===== config.mk =====
export PLATFORM = ihp-sg13g2
export DESIGN_NAME = inst_fetch_unit
export DESIGN_NICKNAME = d
export VERILOG_FILES = /design/src/rtl/inst_fetch_unit.sv
export SDC_FILE = /design/constraint.sdc
export NUM_CORES = 1
export LEC_CHECK = 0
export BUFFER_PORTS_ARGS = -buffer_cell sg13g2_buf_2
export CAP_MARGIN = 20
export CORE_UTILIZATION = 56
export DETAILED_ROUTE_END_ITERATION = 7
export PLACE_DENSITY = 0.82
export SYNTH_ARGS = -nofsm -noshare
export SYNTH_HDL_FRONTEND = slang
export SYNTH_SLANG_ARGS = --single-unit

===== constraint.sdc =====
create_clock -name clk -period 5.4 [get_ports clk]
set_input_delay 1.08 -clock clk [delete_from_list [all_inputs] [get_ports clk]]
set_output_delay 1.08 -clock clk [all_outputs]
set_load 0.1 [all_outputs]

===== src/rtl/inst_fetch_unit.sv =====
// Instruction fetch: owns the fetch PC, absorbs the one-cycle synchronous memory read
// latency and buffers returned words in a small FIFO that decode drains via valid/ready.
module inst_fetch_unit #(
    parameter logic [31:0] RESET_PC  = 32'h0000_0000,
    parameter int          BUF_DEPTH = 2
) (
    input  logic                         clk,
    input  logic                         rst,
    input  logic                         fetch_en,
    output logic [31:0]                  mem_addr,
    input  logic [31:0]                  mem_inst,
    output logic [31:0]                  inst,
    output logic [31:0]                  inst_pc,
    output logic                         inst_valid,
    input  logic                         inst_ready,
    input  logic                         redirect,
    input  logic [31:0]                  redirect_pc,
    output logic [$clog2(BUF_DEPTH):0]   buf_count
);

    localparam int PW = $clog2(BUF_DEPTH);
    localparam int CW = PW + 1;
    localparam logic [CW:0]   DEPTH_EXT = (CW+1)'(BUF_DEPTH);
    localparam logic [CW-1:0] DEPTH_CNT = CW'(BUF_DEPTH);

    logic [31:0]   fetch_pc_reg;
    logic [31:0]   tag_pc_reg;
    logic          inflight_reg;
    logic [PW-1:0] wr_ptr_reg;
    logic [PW-1:0] rd_ptr_reg;
    logic [CW-1:0] count_reg;
    logic [31:0]   inst_buf_reg [BUF_DEPTH];
    logic [31:0]   pc_buf_reg   [BUF_DEPTH];

    logic          pop;
    logic          push;
    logic          issue;
    logic [CW:0]   occupancy_next;

    // Redirect squashes both the pop and the returning word, so neither may move the FIFO.
    assign pop  = inst_valid & inst_ready & ~redirect;
    assign push = inflight_reg & ~redirect;

    // Slots already committed after this edge; a new read is issued only if its word has a home.
    assign occupancy_next = {1'b0, count_reg}
                          + {{CW{1'b0}}, inflight_reg}
                          - {{CW{1'b0}}, pop};
    assign issue = fetch_en & ~redirect & (occupancy_next < DEPTH_EXT);

    assign mem_addr   = fetch_pc_reg;
    assign inst_valid = (count_reg != '0);
    assign buf_count  = count_reg;
    assign inst       = inst_buf_reg[rd_ptr_reg];
    assign inst_pc    = pc_buf_reg[rd_ptr_reg];

    always_ff @(posedge clk or posedge rst) begin
        if (rst) begin
            fetch_pc_reg <= RESET_PC;
            tag_pc_reg   <= '0;
            inflight_reg <= 1'b0;
            wr_ptr_reg   <= '0;
            rd_ptr_reg   <= '0;
            count_reg    <= '0;
        end else if (redirect) begin
            fetch_pc_reg <= redirect_pc & 32'hFFFF_FFFC;
            inflight_reg <= 1'b0;
            wr_ptr_reg   <= '0;
            rd_ptr_reg   <= '0;
            count_reg    <= '0;
        end else begin
            if (issue) begin
                tag_pc_reg   <= fetch_pc_reg;
                fetch_pc_reg <= fetch_pc_reg + 32'd4;
            end
            inflight_reg <= issue;
            if (push) begin
                wr_ptr_reg <= wr_ptr_reg + PW'(1);
            end
            if (pop) begin
                rd_ptr_reg <= rd_ptr_reg + PW'(1);
            end
            count_reg <= count_reg + CW'(push) - CW'(pop);
        end
    end

    // Storage is cleared on reset so the head outputs read as zero until the first push.
    always_ff @(posedge clk or posedge rst) begin
        if (rst) begin
            for (int i = 0; i < BUF_DEPTH; i++) begin
                inst_buf_reg[i] <= '0;
                pc_buf_reg[i]   <= '0;
            end
        end else if (push) begin
            inst_buf_reg[wr_ptr_reg] <= mem_inst;
            pc_buf_reg[wr_ptr_reg]   <= tag_pc_reg;
        end
    end

    a_no_overflow: assert property (@(posedge clk) disable iff (rst)
        !(push && !pop && count_reg == DEPTH_CNT));

endmodule


===== ihp-sg13g2_excerpts/config.mk =====
# From ihp-sg13g2/config.mk (excerpt)
# The design's config.mk overrides what is set with ?=.
export DONT_USE_CELLS += \
sg13g2_lgcp_1 \
sg13g2_sighold \
sg13g2_slgcp_1 \
sg13g2_dfrbp_2
export IO_PLACER_V ?= Metal2
export IO_PLACER_H ?= Metal3
export CORE_MARGIN ?= 17.5
export PLACE_DENSITY ?= 0.65
export MIN_ROUTING_LAYER    ?= Metal2
export MAX_ROUTING_LAYER    ?= Metal5

===== ihp-sg13g2_excerpts/tech.lef =====
# From ihp-sg13g2/lef/sg13g2_tech.lef (excerpt)
LAYER Metal1
  TYPE ROUTING ;
  DIRECTION HORIZONTAL ;
  PITCH 0.42 ;
  WIDTH 0.16 ;
END Metal1
LAYER Metal2
  TYPE ROUTING ;
  DIRECTION VERTICAL ;
  PITCH 0.48 ;
  WIDTH 0.20 ;
END Metal2
LAYER Metal3
  TYPE ROUTING ;
  DIRECTION HORIZONTAL ;
  PITCH 0.42 ;
  WIDTH 0.20 ;
END Metal3
LAYER Metal4
  TYPE ROUTING ;
  DIRECTION VERTICAL ;
  PITCH 0.48 ;
  WIDTH 0.20 ;
END Metal4
LAYER Metal5
  TYPE ROUTING ;
  DIRECTION HORIZONTAL ;
  PITCH 0.42 ;
  WIDTH 0.20 ;
END Metal5
# From ihp-sg13g2/lef/sg13g2_stdcell.lef (excerpt)
SITE CoreSite
  CLASS CORE ;
  SIZE 0.48 BY 3.78 ;
END CoreSite

===== ihp-sg13g2_excerpts/setRC.tcl =====
# From ihp-sg13g2/setRC.tcl (excerpt)
# Resistance in kohm and capacitance in pF, per um of wire. Final timing uses extracted values instead.
set_layer_rc -layer Metal2 -resistance 2.53519E-03 -capacitance 1.69121E-04
set_layer_rc -layer Metal3 -resistance 1.54329E-03 -capacitance 1.82832E-04
set_layer_rc -layer Metal4 -resistance 6.31424E-04 -capacitance 1.66454E-04
set_layer_rc -layer Metal5 -resistance 6.84051E-04 -capacitance 8.57431E-05
set_wire_rc -signal -resistance 2.07259E-03 -capacitance 1.73072E-04
set_wire_rc -clock -resistance 2.48603E-03 -capacitance 1.44812E-04

===== ihp-sg13g2_excerpts/cells.lib =====
/* An excerpt, not the whole library; the values are those that the flow read. It holds, for a
   selection of cell families, the type with the most instances after synthesis (run 1). Some cells
   of the worst setup path after layout (run 1) are included. Some of that path's arcs have their
   delay table, with only the index points near the path's slews and loads. Of an arc's conditions,
   only those that set its delay on the path are kept. Further tables are examples, with their first
   few index points only. Everything else is left out. */
/* ihp-sg13g2/lib/sg13g2_stdcell_typ_1p20V_25C.lib */
library (sg13g2_stdcell_typ_1p20V_25C) {
  delay_model : table_lookup;
  capacitive_load_unit (1,pf);
  leakage_power_unit : "1pW";
  time_unit : "1ns";
  voltage_unit : "1V";
  nom_temperature : 25;
  nom_voltage : 1.2;
  operating_conditions (sg13g2_stdcell_typ_1p20V_25C) {
    process : 1;
    temperature : 25;
    voltage : 1.2;
  }
  lu_table_template (TIMING_DELAY_7x7ds1) {
    variable_1 : input_net_transition;
    variable_2 : total_output_net_capacitance;
  }
  power_lut_template (passive_POWER_7x1ds1) {
    variable_1 : input_transition_time;
  }
  cell (sg13g2_buf_1) {
    area : 7.2576;
    cell_leakage_power : 110.317;
    pin (X) {
      direction : "output";
      function : "A";
      max_capacitance : 0.3;
      timing () {
        related_pin : "A";
        timing_sense : positive_unate;
        timing_type : combinational;
        cell_rise (TIMING_DELAY_7x7ds1) {
          index_1 ("0.0186, 0.0966, 0.174, 0.3294");
          index_2 ("0.0234, 0.039, 0.0648");
          values ( \
            "0.115315, 0.158891, 0.230819", \
            "0.149228, 0.192875, 0.26469", \
            "0.170779, 0.214343, 0.286279", \
            "0.202704, 0.246186, 0.317797" \
          );
        }
      }
    }
    pin (A) {
      direction : "input";
      capacitance : 0.00226339;
    }
  }
  cell (sg13g2_buf_2) {
    area : 9.072;
    pin (X) {
      direction : "output";
      function : "A";
      max_capacitance : 0.6;
      timing () {
        related_pin : "A";
        timing_sense : positive_unate;
        timing_type : combinational;
        cell_fall (TIMING_DELAY_7x7ds1) {
          index_1 ("0.0186, 0.0966");
          index_2 ("0.078, 0.1296");
          values ( \
            "0.157706, 0.215185", \
            "0.195372, 0.252816" \
          );
        }
      }
    }
    pin (A) {
      direction : "input";
      capacitance : 0.00261926;
    }
  }
  cell (sg13g2_dfrbpq_1) {
    area : 48.9888;
    cell_leakage_power : 510.516;
    pin (Q) {
      direction : "output";
      function : "IQ";
      max_capacitance : 0.3;
      timing () {
        related_pin : "CLK";
        timing_sense : non_unate;
        timing_type : rising_edge;
        cell_rise (TIMING_DELAY_7x7ds1) {
          index_1 ("0.0186, 0.0966");
          index_2 ("0.0234, 0.039, 0.0648");
          values ( \
            "0.221556, 0.264872, 0.336742", \
            "0.259702, 0.303134, 0.374646" \
          );
        }
      }
    }
    pin (CLK) {
      direction : "input";
      capacitance : 0.00276968;
      internal_power () {
        rise_power (passive_POWER_7x1ds1) {
          index_1 ("0.0186, 0.0966, 0.174");
          values ( \
            "0.0110468, 0.0106605, 0.0106869" \
          );
        }
      }
    }
    pin (D) {
      direction : "input";
      capacitance : 0.00141962;
    }
    pin (RESET_B) {
      direction : "input";
      capacitance : 0.00508666;
    }
    ff (IQ,IQN) {
      clear : "RESET_B'";
      clocked_on : "CLK";
      next_state : "D";
    }
  }
  cell (sg13g2_mux2_1) {
    area : 18.144;
    cell_leakage_power : 246.339;
    pin (X) {
      direction : "output";
      function : "(!S*A0)+(S*A1)";
      max_capacitance : 0.3;
      timing () {
        related_pin : "S";
        timing_sense : negative_unate;
        timing_type : combinational;
        when : "(A0 * !A1)";
        cell_fall (TIMING_DELAY_7x7ds1) {
          index_1 ("0.0966, 0.174, 0.3294");
          index_2 ("0.001, 0.0234, 0.039");
          values ( \
            "0.171992, 0.237997, 0.274246", \
            "0.193266, 0.259153, 0.295551", \
            "0.223782, 0.289763, 0.326061" \
          );
        }
      }
    }
    pin (A0) {
      direction : "input";
      capacitance : 0.00278055;
    }
    pin (A1) {
      direction : "input";
      capacitance : 0.00288461;
    }
    pin (S) {
      direction : "input";
      capacitance : 0.00505031;
    }
  }
}

# == Yosys cells after proc, flatten, opt, wreduce, memory -nomap -nowiden ==
# Cells that the tools add are included.
# op_classes
n_addsub,7
order_cmp,4
n_mux,18
n_bitwise,8
n_reduce_logical,6
# op_table
operator,n
$mux 32,9
$bwmux 64,2
$add 32x3->32 const B,1
$demux 32 s1,1
$reduce_bool 2->1,4
$and 1x1->1,5
$mux 1,5
$ge 2x2->1 const B,2
$not 1->2,2
$add 2x1->3,1
$lt 3x2->1 const B,1
$sub 3x1->3,1
$add 1x1->1 const B,2
$add 2x1->2,1
$lt 2x1->1 const B,1
$mux 2,1
$reduce_and 2->1,1
$sub 2x1->2,1
$logic_and 1x1->1,1
$not 1->1,1
# totals
reg_bits,197
out_inout_bits,99

# == Longest topological paths before layout ==
# Gate-level depths: netlist (run 1).
# depth
ltp_word,8
ltp_mapped,8
mapped_depth_nobuf,5

# == Worst setup path before layout (run 1) ==
# No wires, ideal clock.
# synth_path
path_type,register -> output
from,register count_reg[1] (netlist: buf_count[1])
to,output port inst_valid
arrival_ns,1.040
setup_slack_ns,3.280
stages_incl_launch_ff,3
n_path_buf,1
cell_sequence,dfrbpq_1 buf_1 or2_1
# synth_via
elab_chain_len,1
# synth_rtl
item,line,source
start: declaration,31,logic [CW-1:0] count_reg;
start signal: assignment,82,count_reg <= count_reg + CW'(push) - CW'(pop);
$reduce_bool 2->1,51,assign inst_valid = (count_reg != '0);
end: declaration,14,"output logic inst_valid,"
# Every way passes these cells.

# == Worst setup path in the final report (run 1) ==
# layout_path
from,register rd_ptr_reg
to,output port inst[20]
# layout_via
elab_chain_len,4
# layout_rtl
item,line,source
start: declaration,30,logic [PW-1:0] rd_ptr_reg;
start signal: assignment,80,rd_ptr_reg <= rd_ptr_reg + PW'(1);
$not 1->2 (not written as such),53,assign inst = inst_buf_reg[rd_ptr_reg];
$mux 32 (not written as such) (3 in a row),53,
end: declaration,12,"output logic [31:0] inst,"
# Every way passes these cells. The select of a mux whose other input is x is not followed.

# == The excerpt's cells in the synthesized netlist (run 1) ==
# synth_cell_usage
lib_cell,n,area_um2
mux2_1,218,3955.4
dfrbpq_1,189,9258.9
buf_1,41,297.6
buf_2,7,63.5
other types (28),219,2166.2
total,674,15741.5

# == Slew, load and delay along the final worst setup path (run 1) ==
# Loads are pin plus wire capacitance. Wire resistance can move a delay away from a plain table lookup.
# layout_launch
path_type,register -> output
launch_clk_at_ns,0.3661
# layout_path_arcs
lib_cell,arc,edges,wire_delay_in_ns,input_transition_ns,output_load_pF,arc_delay_ns,t_out_ns
dfrbpq_1,CLK to Q,rise to rise,0.0000,0.0266,0.0415,0.2752,0.6413
buf_1,A to X,rise to rise,0.0000,0.1732,0.0452,0.2307,0.8721
buf_1,A to X,rise to rise,0.0002,0.1893,0.0486,0.2438,1.1161
buf_1,A to X,rise to rise,0.0010,0.2033,0.0589,0.2751,1.3922
mux2_1,S to X,rise to fall,0.0012,0.2444,0.0056,0.2208,1.6142
buf_2,A to X,fall to fall,0.0001,0.0415,0.1041,0.1966,1.8109
# layout_path_end
arrival_ns,1.8125
required_time_ns,4.3200
setup_slack_ns,2.5075

==> metrics.txt, run 1 <==
status=finished, violations left; failing checks=fanout limit; dpl ws=2.590 ns; Avg Inst Size Synth=~23 um2; Fin Setup TNS=0 ns; global placement routability congestion=0.5517; Clock Pin Slew Worst Setup and Hold Paths=about 0.030 ns; CTS tree=done; Yosys warnings=1; via count=a little under 6,000; Avg WL per Cell=32.32 um; Worst Hold Launch=tag_pc_reg[27]; drt pass-1 iters=4; crit-path max FO=8; Starting Density=0.5798; Most used DFF post-synth=dfrbpq_1; Root Buffer=buf_8; DRC viols=0; leak pwr=around 670 nW; drt via density=around 6.5; number of flip-flops in the largest register=64; port buffer count=~160; share of post-route cells with drive strength above 1=0.2342; synth unique cells=32; post-synthesis compound-gate area fraction=0.02788; grt ovf=0; worst skew pair latency=approximately 0.37 ns; initial drt markers=~350; inserted tap cell count=0; clk_skew=0.008971 ns; CTS hold repair buffers=0; fin util=0.6961; Hold Fails Final Rpt=0; hold endpoint=tag_pc_reg[27]; Hold Crit Class=flip-flop to flip-flop; # rows=43; DIE WIDTH=202.7 um; crit end category=primary output; Top Ports=168; Routed Metal4 length=651 um; first-pass GRT wire length=46.47 mm; WP data required=between 4 and 5 ns; reg2reg end=inst_buf_reg[58]; Worst Max-Slew Pin Slew=around 0.54 ns; Final setup viols=0; XOR/XNOR share of the synthesized area=0.01660; top post-synthesis cells by area=dfrbpq_1 59%, mux2_1 25%, buf_1 1.9%; CP Launch Type=flip-flop; power density cells=264.2 mW/mm2; reg-to-reg slack, setup=~3.4 ns; post-synthesis mux area share=0.2525; initial antenna violation count=0; RSZ-0062 raised after global routing=no; GRT Overall Usage=0.09645; Fin Hold WS=slightly above 0.3 ns; max-slew violations=0; Metal2 WL=15.54 mm; max-cap viol count=0; H-tree Lvls=5; kind of critical path=flip-flop to primary output; dpl hpwl=about 23 mm; slew margin rel.=0.7866; total power=~5.0 mW; Routed Antenna Nets=0; DIE HEIGHT=a little over 200 um; Post-Syn Area=between 0.015 and 0.02 mm2; final WL=29.67 mm; DR top layer=Metal4; final setup margin=2.508 ns; Simple-Gate Fraction of Synth Area=0.08472; max-fanout violation count=1; peak supply drop=roughly 0.0032 V; Post-synth top cells=218 x mux2_1, 189 x dfrbpq_1, 41 x buf_1; most common cell in the netlist=mux2_1; Sink Count=between 150 and 200; reg-to-reg critical path startpoint=inflight_reg; Inserted Clock Buffers=49; sequential fraction of the synthesis area=0.5882; pin count of the biggest net entering global routing=17; Diodes inserted=0; # resized after CTS=0; Final #Nets=roughly 990; worst r2r path cells=6; top cell type's share of synthesized area=0.5882; Max Freq=between 300 and 400 MHz; area leader, netlist=dfrbpq_1; largest family of logic cells by synthesized area=multiplexers; WL Metal3=roughly 13 mm; vias in the first global route=~6,500; CTS max path bufs=3; Die ar.=between 0.04 and 0.05 mm2; flops & latches, synth=roughly 190; # Post-CTS Setup Buffers=0; WHS Path Cells=2; core area=~0.027 mm2; period utilization=0.5356; Syn Inst Count=between 600 and 700; post-route minimum period=~2.9 ns; CP arrival=between 1.5 and 2 ns; Area Overhead vs Synth=20.06%
-- where the power goes --
| group | internal [mW] | switching (mW) |
|---|---|---|
| Clock | 0.880 | 0.424 |
| Combinational | 0.369 | 0.807 |
| Sequential | 2.36 | 0.150 |
-- final cells by class --
class | count | area, um2
clock inverter | 3 | 16.33
timing repair buffer | 241 | 2043
inverter | 7 | 38.10
sequential | 189 | 9259
multi-input combinational | 425 | 6009
tie | 4 | 29.03
clock buffer | 49 | 1504
fill | 1145 | 8252
-- worst max-delay path, cell delays in order, from the launching register on --
cell and delay (ns):
dfrbpq_1 0.28, buf_1 0.23, buf_1 0.24, buf_1 0.28
mux2_1 0.22, buf_2 0.20
-- cells in the final DEF, fill, tap and decap left out, types with 10 or more instances in the layout --
| cell type | instances |
|---|---|
| a21oi_1 | 10 |
| and2_1 | 10 |
| buf_1 | 79 |
| buf_16 | 16 |
| buf_2 | 162 |
| buf_8 | 33 |
| dfrbpq_1 | 189 |
| inv_1 | 10 |
| mux2_1 | 218 |
| nand2_1 | 29 |
| nand3_1 | 23 |
| nand4_1 | 18 |
| nor2_1 | 13 |
| nor2b_1 | 12 |
| nor3_1 | 10 |
| o21ai_1 | 27 |
| xor2_1 | 11 |
-- metal layers --
metal / GRT usage / up-vias
Metal1: - / 3029
Metal2: 0.2404 / 2828
Metal3: 0.1532 / 108
Metal4: 0.001829 / 0
Metal5: 0 / -
-- cell families (layout without fill, tap and decap cells) --
| logic type | count (synthesis) | in the layout |
|---|---|---|
| multiplexers | 219 | 219 |
| flip-flops | 189 | 189 |
| AND/OR/NAND/NOR | 142 | 142 |
| buffers and inverters | 59 | 300 |
| AO/OA/AOI/OAI | 46 | 46 |
| XOR/XNOR | 18 | 18 |
| other | 1 | 4 |
-- per-stage QoR --
stage / cell area, um2 / std cells
6_report: 18900 / 918
5_1_grt: 18900 / 918
4_1_cts: 18900 / 918
3_5_place_dp: 17380 / 866
3_3_place_gp: 17380 / 866
2_1_floorplan: 15760 / 677
-- worst max-delay path by stage --
stage,startpoint,end,slack [ns],depth (start not counted)
6_report,rd_ptr_reg,inst[20],2.51,5
5_1_grt,rd_ptr_reg,inst[20],2.37,5
4_1_cts,rd_ptr_reg,inst[20],2.44,5
3_5_place_dp,redirect,inst_buf_reg[56],2.59,6
3_3_place_gp,redirect,inst_buf_reg[56],2.62,6
2_1_floorplan,rst,buf_count[0],0.91,1
(Power assumes the default switching activity.)
==> inputs of run 2 (changes only) <==
==> constraint.sdc (replaced) <==
create_clock -name clk -period 2.7 [get_ports clk]
set_input_delay 0.54 -clock clk [delete_from_list [all_inputs] [get_ports clk]]
set_output_delay 0.54 -clock clk [all_outputs]
set_load 0.1 [all_outputs]
==> metrics.txt, run 2 (same netlist as run 1, synthesis figures left out) <==
fin cells=between 900 and 1,000; crit-path max FO=8; Worst Hold Launch=tag_pc_reg[27]; initial antenna violation count=0; share of post-route cells with drive strength above 1=0.2384; vias in the first global route=between 6,000 and 7,000; core area=roughly 0.027 mm2; period utilization=0.8010; Die ar.=about 0.041 mm2; CP max stage delay=~0.28 ns; port buffer count=roughly 160; max-slew violations=0; Root Buffer=buf_8; power density cells=approximately 530 mW/mm2; clk_skew=~0.0044 ns; failing checks=fanout limit; Buf/Inv on CP=3; peak supply drop=roughly 0.0065 V; WP data required=approximately 2.2 ns; Final setup viols=0; Top Ports=between 150 and 200; leak pwr=about 670 nW; final WL=approximately 30 mm; DRC viols=0; max-fanout violation count=1; # Post-CTS Setup Buffers=0; total power=between 9 and 10 mW; cell mode on critical path=buf_1; Diodes inserted=0; Starting Density=0.5798; CTS tree=done; GR peak layer=Metal2; DIE WIDTH=202.7 um; pin count of the biggest net entering global routing=17; Worst Max-Slew Pin Slew=about 0.46 ns; reg2reg end=tag_pc_reg[5]; reg-to-reg slack, setup=around 1.1 ns; CTS max path bufs=3; hold endpoint=tag_pc_reg[27]; commonest non-fill, non-tap cell in the layout=mux2_1; slew margin rel.=0.8165; Clock Pin Slew Worst Setup and Hold Paths=~0.030 ns; critical path's top delay family=buffers and inverters; DIE HEIGHT=202.7 um; post-route minimum period=2.163 ns; first-pass GRT wire length=around 46 mm; kind of critical path=flip-flop to primary output; Routed Antenna Nets=0; Final #Nets=~990; drt pass-1 iters=4; global placement routability congestion=~0.56; Inserted Clock Buffers=49; drt via density=about 6.5; Avg WL per Cell=32.16 um; max-cap viol count=0; DP Area=roughly 0.017 mm2; Hold Fails Final Rpt=0; # resized after CTS=0; initial drt markers=about 290; WHS Path Cells=2; Fin Setup TNS=0 ns; GRT Metal2 Usage=0.2362; slowest CP cell=buf_1; RSZ-0062 raised after global routing=no; Max Freq=462.4 MHz; worst r2r path cells=6; H-tree Lvls=5; Sink Count=between 150 and 200; dpl hpwl=roughly 23 mm; Area Overhead vs Synth=20.51%; Metal4 Resource Use GR=0.001936; inserted tap cell count=0; CP arrival=1.62 ns; Metal3 Resource Use GR=0.1556; status=finished, violations left; crit end category=primary output; via count=approximately 6,000; number of flip-flops in the largest register=64; post-route cell area=0.01897 mm2; GRT Overall Usage=0.09624; worst skew pair latency=roughly 0.37 ns; placed cells=approximately 870; CP Launch Type=flip-flop; # rows=between 40 and 50; reg-to-reg critical path startpoint=buf_count[0]; most frequent cells in the layout=218 x mux2_1, 189 x dfrbpq_1, 163 x buf_2; Hold Crit Class=flip-flop to flip-flop; grt ovf=0; Critical Path, Cell by Cell=buf_1 -> buf_1 -> mux2_1 -> buf_2; CTS hold repair buffers=0
## run 2: changes by cell type in the layout (fill, tap and decap cells not counted), sizes merged
cell	delta
buf	+5
## run 2: per-layer routing
layer,vias up,wire length (um),share of wire
Metal1,3052,-,-
Metal5,-,0,0
Metal4,0,712,0.024
Metal2,2844,15230,0.51
Metal3,113,13740,0.46
## run 2: layout make-up
| type | instances | area [um2] |
|---|---|---|
| inverter | 7 | 39.92 |
| multi-input combinational | 425 | 6009 |
| clock buffer | 49 | 1504 |
| tie | 4 | 29.03 |
| timing repair buffer | 246 | 2112 |
| clock inverter | 3 | 16.33 |
| fill | 1157 | 8181 |
| sequential | 189 | 9259 |
## run 2: tightest hold or removal path, delay by kind of cell, from the launching register on
family,cells,cell delay (ns)
simple gates,1,0.05
compound gates,1,0.04
flops,1,0.19
## run 2: power breakdown
part,internal (mW),switching [mW]
logic,0.742,1.61
registers,4.72,0.296
clock network,1.76,0.852
## run 2: worst max-delay path by stage
stage                    start            end  slack, ns  cells past startpoint
floorplan                  rst   buf_count[0]       0.32                      1
global placement    inst_ready  tag_pc_reg[5]       0.82                      7
detailed placement  inst_ready  tag_pc_reg[5]       0.79                      7
CTS                 rd_ptr_reg     inst_pc[7]       0.52                      4
global route        rd_ptr_reg     inst_pc[7]       0.45                      4
finish              rd_ptr_reg     inst_pc[7]       0.54                      4
## run 2: through the flow
stage	util	worst slack [ns]	hold slack, ns
floorplan	-	0.3225	0.2722
detailed placement	0.6427	0.7856	0.2991
CTS	0.6987	0.5163	0.3069
finish	0.6987	0.5374	0.3070
global route	0.6987	0.4453	0.3204
global placement	0.6427	0.8222	0.2960
